## src/rtl/instr_fetch_unit.sv

```systemverilog
// instr_fetch_unit: multicycle instruction fetch.
// On fetch_start in IDLE the unit samples pc and issues one read on the
// instruction-memory request/response interface. The returned word is latched
// into instr together with the address it came from (old_pc). pc_plus4 is the
// sequential next-PC candidate.
// Optional feature: define FETCH_ALIGN_CHECK_EN to reject fetches whose pc is
// not word aligned. Such a fetch completes with err_cause=01 and issues no
// memory request.
module instr_fetch_unit #(
    parameter int              XLEN        = 32,
    parameter logic [XLEN-1:0] RESET_INSTR = 32'h00000013
) (
    input  logic            clk,
    input  logic            reset,
    input  logic            fetch_start,
    input  logic [XLEN-1:0] pc,
    output logic            mem_req_valid,
    input  logic            mem_req_ready,
    output logic [XLEN-1:0] mem_addr,
    input  logic            mem_rsp_valid,
    input  logic [XLEN-1:0] mem_rsp_data,
    input  logic            mem_rsp_err,
    output logic [XLEN-1:0] instr,
    output logic [XLEN-1:0] old_pc,
    output logic [XLEN-1:0] pc_plus4,
    output logic            fetch_done,
    output logic            fetch_err,
    output logic [1:0]      err_cause,
    output logic            busy
);

    localparam logic [1:0] S_IDLE = 2'd0;
    localparam logic [1:0] S_REQ  = 2'd1;
    localparam logic [1:0] S_WAIT = 2'd2;
    localparam logic [1:0] S_DONE = 2'd3;

    localparam logic [1:0] CAUSE_NONE      = 2'b00;
    localparam logic [1:0] CAUSE_MISALIGN  = 2'b01;
    localparam logic [1:0] CAUSE_BUS_ERROR = 2'b10;

    logic [1:0]      state_q, state_d;
    logic [XLEN-1:0] addr_q, addr_d;
    logic [XLEN-1:0] instr_q, instr_d;
    logic [XLEN-1:0] old_pc_q, old_pc_d;
    logic [1:0]      err_cause_q, err_cause_d;

    // Next-state and datapath update for the fetch sequence
    always_comb begin
        state_d     = state_q;
        addr_d      = addr_q;
        instr_d     = instr_q;
        old_pc_d    = old_pc_q;
        err_cause_d = err_cause_q;
        case (state_q)
            S_IDLE: begin
                if (fetch_start) begin
                    // addr_q doubles as the old_pc candidate until the response returns
                    addr_d = pc;
`ifdef FETCH_ALIGN_CHECK_EN
                    if (pc[1:0] != 2'b00) begin
                        state_d     = S_DONE;
                        err_cause_d = CAUSE_MISALIGN;
                    end else begin
                        state_d = S_REQ;
                    end
`else
                    state_d = S_REQ;
`endif
                end
            end
            S_REQ: begin
                if (mem_req_ready) begin
                    state_d = S_WAIT;
                end
            end
            S_WAIT: begin
                if (mem_rsp_valid) begin
                    state_d = S_DONE;
                    if (mem_rsp_err) begin
                        // instr/old_pc keep the last good fetch on a bus error
                        err_cause_d = CAUSE_BUS_ERROR;
                    end else begin
                        instr_d     = mem_rsp_data;
                        old_pc_d    = addr_q;
                        err_cause_d = CAUSE_NONE;
                    end
                end
            end
            S_DONE: begin
                state_d = S_IDLE;
            end
            default: begin
                state_d = S_IDLE;
            end
        endcase
    end

    // State and result registers, cleared asynchronously so a reset mid-fetch drops the request at once
    always_ff @(posedge clk or negedge reset) begin
        if (!reset) begin
            state_q     <= S_IDLE;
            addr_q      <= '0;
            instr_q     <= RESET_INSTR;
            old_pc_q    <= '0;
            err_cause_q <= CAUSE_NONE;
        end else begin
            state_q     <= state_d;
            addr_q      <= addr_d;
            instr_q     <= instr_d;
            old_pc_q    <= old_pc_d;
            err_cause_q <= err_cause_d;
        end
    end

    // All outputs are decoded from registers only; memory inputs never reach them combinationally
    assign mem_req_valid = (state_q == S_REQ);
    assign mem_addr      = addr_q;
    assign instr         = instr_q;
    assign old_pc        = old_pc_q;
    assign pc_plus4      = old_pc_q + XLEN'(4);
    assign fetch_done    = (state_q == S_DONE);
    assign fetch_err     = (state_q == S_DONE) && (err_cause_q != CAUSE_NONE);
    assign err_cause     = err_cause_q;
    assign busy          = (state_q != S_IDLE);

endmodule

```

## config.mk

```make
export PLATFORM = ihp-sg13g2
export DESIGN_NAME = instr_fetch_unit
export DESIGN_NICKNAME = d
export VERILOG_FILES = /design/src/rtl/instr_fetch_unit.sv
export SDC_FILE = /design/constraint.sdc
export NUM_CORES = 1
export LEC_CHECK = 0
export BUFFER_PORTS_ARGS = -buffer_cell sg13g2_buf_2
export CAP_MARGIN = 25
export CORE_UTILIZATION = 35
export CTS_BUF_LIST = sg13g2_buf_2
export DETAILED_ROUTE_END_ITERATION = 10
export GPL_ROUTABILITY_DRIVEN = 0
export GPL_TIMING_DRIVEN = 0
export PLACE_DENSITY = 0.64
export SLEW_MARGIN = 5
export SYNTH_ARGS = -nofsm -noshare
export SYNTH_HDL_FRONTEND = slang
export SYNTH_SLANG_ARGS = --single-unit
export TNS_END_PERCENT = 5
```

## constraint.sdc

```tcl
create_clock -name clk -period 3.58 [get_ports clk]
set_clock_uncertainty 0.2 [all_clocks]
set_input_delay 0 -clock clk [delete_from_list [all_inputs] [get_ports clk]]
set_output_delay 0 -clock clk [all_outputs]
set_load 0.01 [all_outputs]
```

After elaboration in Yosys (flattened, before gate mapping) --
Index checks and enable logic that the tools add are counted.
Storage, ports and cells: register bits after elaboration 100, input port bits 70, output and inout port bits 134, word-level logic and storage cells 26
Operators by class: $add $sub $neg 1, eq/ne operators 6, mux-type cells 5, bitwise operators 1, reductions and logical operators 8
Operator list (number):
- adder 32 x 3 -> 32 bit, second input constant | 1
- 2-to-1 mux 2 bit | 4
- one-hot mux 2 bit (4 select lines) | 1
- AND reduction 3 bit | 2
- equality test 2 bit, second input constant | 2
- inequality test 2 bit, second input constant | 2
- AND reduction 2 bit | 2
- nonzero test 2 bit | 2
- equality test 2 x 1 -> 1 bit, second input constant | 1
- logical NOT 2 bit | 1
- inequality test 2 x 1 -> 1 bit, second input constant | 1
- logical AND 1 bit | 1
- NOT 1 bit | 1

Longest topological paths before layout --
Gate-level depths: netlist of run 1.
depth in word-level cells 3, gate-level depth with buffers 7, depth with buffers taken out 4

Worst setup path before layout of run 1 --
Ideal clock, no wire load.
path type register to output, start point register old_pc_q[3] (netlist: old_pc[3]), end point output pc_plus4[27], data arrival time 1.133 ns, data required time 3.380 ns, setup slack 2.247 ns, stages on the path, launching flop included 7, path buffers 2, cell sequence dfrbpq_1 nand4_1 buf_4 nor4_2 buf_8 nand4_1 xnor2_1
On the way: longest elaborated chain between the ends 1
Ends and longest elaborated chain:
- start: declaration | line 44 | logic [XLEN-1:0] old_pc_q, old_pc_d;
- start signal: assignment | line 110 | old_pc_q <= old_pc_d;
- adder 32 x 3 -> 32 bit | line 120 | assign pc_plus4 = old_pc_q + XLEN'(4);
- end: declaration | line 25 | output logic [XLEN-1:0] pc_plus4,
No other way between the ends.

Final worst setup path of run 1 --
start point register old_pc_q[2] (netlist: old_pc[2]), end point output pc_plus4[27]
Same word-level chain as after synthesis.

==> results of run 1 <==
## stage by stage
stage | utilization (%) | setup slack, ps | cells | power [mW] | instance area [sq um]
floorplan | - | 2250 | 310 | 3.16 | 7780
finish | 56.0 | 1260 | 708 | 4.42 | 12300
global route | 56.0 | 1080 | 708 | 4.64 | 12300
global placement | 43.8 | 1890 | 512 | 3.93 | 9610
CTS | 54.4 | 1330 | 686 | 4.41 | 11900
detailed placement | 44.8 | 1710 | 541 | 3.96 | 9820
## final cells by class
class	instances	area, sq um	area share [%]
Tie cell	1	7.26	0.0591
Sequential cell	99	4850	39.5
Buffer	18	172	1.40
Multi-Input combinational cell	186	2710	22.1
Inverter	6	32.7	0.266
Timing Repair Buffer	368	4280	34.8
Clock buffer	17	154	1.26
Clock inverter	13	70.8	0.576
## power by group through the flow
stage                     sequential (mW)  combinational, mW  clock (mW)
final                                2.55               1.51       0.350
after global routing                 2.61               1.63       0.402
after CTS                            2.55               1.50       0.359
after detailed placement             2.58               1.39           0
after global placement               2.56               1.36           0
after floorplan                      2.60              0.568           0
## worst reg2reg max path, stage delays in order (launching register included)
cell      delay (ps)
dfrbpq_1         250
nand3b_1         150
nor2_1            80
buf_1            200
buf_2            150
buf_1            220
buf_1            150
buf_1            170
nor2_1            70
a21oi_1           70
## cell usage after synthesis, drive strengths merged
cell / n / area (sq um)
nand4: 12 / 131
buf: 18 / 172
nor2: 7 / 50.8
or2: 2 / 18.1
and2: 7 / 63.5
a21oi: 4 / 36.3
o21ai: 3 / 27.2
dfrbpq: 99 / 4850
nand2: 10 / 72.6
nor3: 2 / 25.4
nand2b: 1 / 9.07
nand3b: 1 / 12.7
inv: 6 / 32.7
xnor2: 24 / 348
a21o: 1 / 12.7
xor2: 5 / 72.6
mux2: 92 / 1670
nor4: 1 / 21.8
tielo: 1 / 7.26
and3: 1 / 12.7
nor2b: 2 / 18.1
and4: 2 / 29.0
nand3: 9 / 81.6
## cell usage in the layout, fill, tap and decap left out, types with 3 or more instances in the layout
master,n
nor2_1,7
nand3_1,9
dfrbpq_1,99
mux2_1,91
buf_2,220
nand4_1,12
inv_1,19
xnor2_1,24
dlygate4sd3_1,137
buf_1,43
a21oi_1,4
nand2_1,10
o21ai_1,3
and2_1,7
xor2_1,5
## final timing paths
| check | depth (start not counted) | slack [ps] | from | end |
|---|---|---|---|---|
| hold reg to reg | 2 | 100 | mem_addr[2]$_DFFE_PN0P_ | old_pc[2]$_DFFE_PN0P_ |
| hold / removal | 6 | 50 | fetch_start | mem_addr[13]$_DFFE_PN0P_ |
| min in group asynchronous | 3 | 160 | reset | old_pc[2]$_DFFE_PN0P_ |
| setup / recovery | 8 | 1260 | old_pc[2]$_DFFE_PN0P_ | pc_plus4[27] |
| setup reg to reg | 9 | 1740 | state_q[1]$_DFFE_PN0P_ | instr[1]$_DFFE_PN1P_ |
| max in group asynchronous | 7 | 2090 | reset | mem_addr[18]$_DFFE_PN0P_ |
## layer usage
| layer | global-route usage (%) | vias up | share of wire (%) |
|---|---|---|---|
| Metal2 | 22.1 | 1784 | 58 |
| Metal4 | 0 | 3 | 0.96 |
| Metal5 | 0 | - | 0.097 |
| Metal3 | 12.5 | 42 | 41 |
| Metal1 | - | 1944 | - |
## cells by family (layout without fill, tap and decap cells)
group / Yosys count / after routing / share of synthesized area [%]
buffers and inverters: 24 / 422 / 2.64
flip-flops: 99 / 99 / 62.4
XOR/XNOR: 29 / 29 / 5.41
AND/OR/NAND/NOR: 57 / 57 / 7.02
multiplexers: 92 / 92 / 21.5
AO/OA/AOI/OAI: 8 / 8 / 0.980
other: 1 / 1 / 0.0933
## what timing repair did
action | 4_1_cts | 5_1_grt
setup buffers | 0 | 0
endpoints found under the hold margin | 79 | 19
hold buffers | 115 | 22
## registers in the layout (all words and copies together) (netlist names)
signal / count
old_pc: 32
instr: 32
state_q: 2
mem_addr: 32
err_cause: 1
==> impl_metrics.csv, run 1 <==
group,metric,value,unit
status,outcome,"finished with violations",
status,violations,"fanout limit",
sta,min_period,2320,ps
clock_tree,clock_path_buffers,2,
power,p_sw,1.20,mW
critical_path,cp_data_arrival_time,2120,ps
sta,rsz0062_at_grt,"no",
global_route,grt_max_degree,17,
sta,hold_viol_final,0,
job,max_cap_viol_count,0,
worst_hold_path,min_path_type,"input pin to register",
die,num_rows,39,
placement,portBuffers,202,
drt,num_vias,3773,
clock_tree,clk_latency,350,ps
yosys,syn_avg_cell_area,25.1,sq um
global_route,grt_usage,8.39,%
drt,drc,0,
sta,slew_violations,0,
global_route,grt_first_pass_wirelength,31400,microns
drt,wl_metal3,8970,microns
drt,vias_per_cell,5.33,
sta,setup_violations,0,
placement,hpwlAfterDp,15100,microns
sta,relSlewSlack,83.0,%
critical_path,crit_fanout,8,
drt,first_iter_violations,208,
global_route,grt_pass1_vias,3993,
final_layout,final_nets,767,
clock_tree,cts_buffers,17,
clock_tree,cts_tree,"built",
sta,finalCritPeriodShare,64.7,%
clock_tree,cts_max_level,4,
power,power_density,360,nW/um^2
drt,ant_nets,0,
die,taps,0,
die,start_util,35.5,%
power,power_frac_seq,57.8,%
clock_tree,clock-sinks,99,
power,netSwitchingFraction,27.1,%
critical_path,cp.required,3380,ps
critical_path,cpMostUsedCell,"nand4_1",
drt,routed_wl,21700,microns
final_layout,area_growth,57.9,%
critical_path,cp_slowest_cell,"nor4_2",
critical_path,path_delay_family,"simple AND/OR/NAND/NOR gates",
die,die_area,33900,sq um
drt,wire_per_inst,30.6,microns
yosys,synth_warnings,1,
die,fp.dieW,184,microns
power,power.leakage,717,nW
die,die_h,184,microns
yosys,synth.distinct_cells,28,
sta,drv_fanout,1,
clock_tree,cts_resized,0,
yosys,synth-seq-cells,99,
critical_path,worstPathCellList,"nand4_1, buf_4, nor4_2, buf_8, buf_1, nand4_1, xnor2_1, buf_2",
sta,worst_pin_slew,425,ps
yosys,syn_area,7780,sq um
power,vdd_drop_max,3350,uV
critical_path,critical_path_class,"register to primary output",
sta,max_freq,431,MHz
final_layout,diodes,0,
global_route,antenna_found_initial,0,
clock_tree,path_clk_slew,80,ps
die,coreArea,21900,sq um
drt,wl_metal4,208,microns
power,clockPowerShare,7.9,%
sta,timing.hold.ws,52.2,ps
yosys,syn_inst,310,
drt,dr.pass1.iters,4,
yosys,yosysSeqAreaShare,62.4,%
critical_path,worstSetupEndpointType,"primary output",
clock_tree,ctsRootBufferMaster,"buf_2",
global_route,overflow,0,
sta,finalSetupTns,0,ps
critical_path,setup.worst_path.start_class,"register",
power,combPwrFrac,34.3,%
power,p_int,3.22,mW
yosys,synth_nets,380,
critical_path,critPathBufInv,4,
die,ios,204,
drt,metal2_length,12500,microns
critical_path,slowest_delay,370,ps
final_layout,drive_above_1_share,31.9,%
final_layout,fill_cells,1132,
(Power assumes the default switching activity.)
==> run 2: changes to the inputs <==
Clock period 3.58 ns to 2.35 ns, I/O delays scaled along.
==> impl_metrics.csv, run 2 (synthesis results as in run 1) <==
group,metric,value,unit
drt,vias_per_cell,5.29,
critical_path,cp_data_arrival_time,1910,ps
global_route,grt_first_pass_wirelength,31400,microns
final_layout,final_cells,711,
die,ios,204,
final_layout,diodes,0,
drt,first_iter_violations,179,
critical_path,critPathBufInv,5,
final_layout,drive_above_1_share,31.9,%
sta,hold_viol_final,0,
clock_tree,clock_path_buffers,2,
global_route,grt_usage,8.39,%
power,vdd_drop_max,5100,uV
critical_path,reg2regPathDepth,9,
worst_hold_path,min_path_type,"input pin to register",
critical_path,crit_fanout,8,
placement,portBuffers,202,
critical_path,cp_num_cells,9,
drt,num_vias,3763,
clock_tree,clk_latency,360,ps
sta,drv_fanout,1,
final_layout,area_growth,58.2,%
die,fp.dieW,184,microns
die,num_rows,39,
critical_path,cp.required,2150,ps
power,power.leakage,716,nW
global_route,antenna_found_initial,0,
critical_path,critical_path_class,"register to primary output",
drt,drc,0,
die,die_h,184,microns
clock_tree,cts_buffers,17,
die,die_area,33900,sq um
die,start_util,35.5,%
clock_tree,cts_tree,"built",
critical_path,setup.worst_path.start_class,"register",
status,violations,"fanout limit",
drt,routed_wl,21700,microns
final_layout,final_nets,770,
final_layout,post-route-util,56.1,%
critical_path,r2r_slack,510,ps
critical_path,reg2reg_from,"state_q[1]$_DFFE_PN0P_",
sta,setup_violations,0,
sta,relSlewSlack,88.1,%
drt,dr.pass1.iters,4,
global_route,grt_pass1_vias,3993,
global_route,overflow,0,
final_layout,layout_common_cells,"221 x buf_2, 137 x dlygate4sd3_1, 99 x dfrbpq_1",
clock_tree,clock-sinks,99,
sta,max_freq,475,MHz
sta,rsz0062_at_grt,"no",
job,max_cap_viol_count,0,
power,power_density,547,nW/um^2
sta,worst_pin_slew,298,ps
sta,setup_ws,243,ps
critical_path,cp_slowest_cell,"dfrbpq_1",
die,coreArea,21900,sq um
status,outcome,"finished with violations",
placement,pre_cts_ws,483,ps
critical_path,path_delay_family,"buffers and inverters",
critical_path,crit_end,"pc_plus4[27]",
placement,hpwlAfterDp,15100,microns
sta,min_period,2110,ps
clock_tree,cts_resized,0,
placement,dp.cells,541,
global_route,grt_max_degree,17,
drt,ant_nets,0,
critical_path,crit_start,"old_pc[3]$_DFFE_PN0P_",
critical_path,worstPathCellList,"nand4_1, buf_4, nor4_2, buf_2, buf_8, buf_1, nand4_1, xnor2_1, buf_2",
drt,wire_per_inst,30.5,microns
clock_tree,ctsRootBufferMaster,"buf_2",
final_layout,final_common_cell,"buf_2",
critical_path,slowest_delay,280,ps
critical_path,worstSetupEndpointType,"primary output",
sta,slew_violations,0,
die,taps,0,
clock_tree,cts_max_level,4,
sta,finalCritPeriodShare,89.7,%
clock_tree,path_clk_slew,80,ps
sta,finalSetupTns,0,ps
critical_path,worstReg2RegEnd,"instr[1]$_DFFE_PN1P_",
==> run 2: worst min path at each step <==
stage	cells past startpoint	slack, ps	start	to
after global placement	2	-70	mem_rsp_data[1]	instr[1]$_DFFE_PN1P_
after floorplan	1	-130	mem_rsp_data[0]	instr[0]$_DFFE_PN1P_
after CTS	2	-370	pc[22]	mem_addr[22]$_DFFE_PN0P_
after global routing	6	30	fetch_start	state_q[0]$_DFFE_PN0P_
final	6	50	fetch_start	mem_addr[13]$_DFFE_PN0P_
after detailed placement	2	-60	mem_rsp_data[4]	instr[4]$_DFFE_PN1P_
==> run 2: area by class of cell <==
type	instances	area, sq um
multi-input cells	186	2710
repair buffers	371	4300
plain buffers	18	172
fillers	1128	9630
clock buffers	17	154
tie cells	1	7.26
inverters	6	32.7
clock inverters	13	70.8
flip-flops and latches	99	4850
==> run 2: metrics by stage <==
stage               total power [mW]  hold slack (ps)  cell area, sq um
finish                          6.73             52.2             12300
detailed placement              6.04            -57.8              9820
global route                    7.06             29.7             12300
CTS                             6.71             -373             11900
floorplan                       4.82             -128              7780
global placement                5.98            -65.2              9610
==> run 2: repair_timing <==
item | CTS | global route
endpoints found under the setup margin | 0 | 6
setup buffers | 0 | 3
hold endpoints to repair | 79 | 19
hold buffers | 115 | 22
==> run 2: worst register-to-register path: cells and delay by family (launching register included) <==
family          cells  stage delay, ps
compound gates      1              70
buf+inv             5             890
flops               1             250
simple gates        3             300
==> run 2: report_power, final <==
| group | total, mW | switching (mW) | internal, mW |
|---|---|---|---|
| Clock | 0.534 | 0.375 | 0.159 |
| Sequential | 3.89 | 0.498 | 3.39 |
| Combinational | 2.31 | 0.951 | 1.36 |
| Total | 6.73 | 1.82 | 4.90 |
==> run 2: metal layers <==
metal   vias to the layer above  routed length, microns  GRT usage (%)
Metal2                     1780                   12400           22.1
Metal4                        0                     237              0
Metal5                        -                       0              0
Metal1                     1951                       -              -
Metal3                       32                    9020           12.5
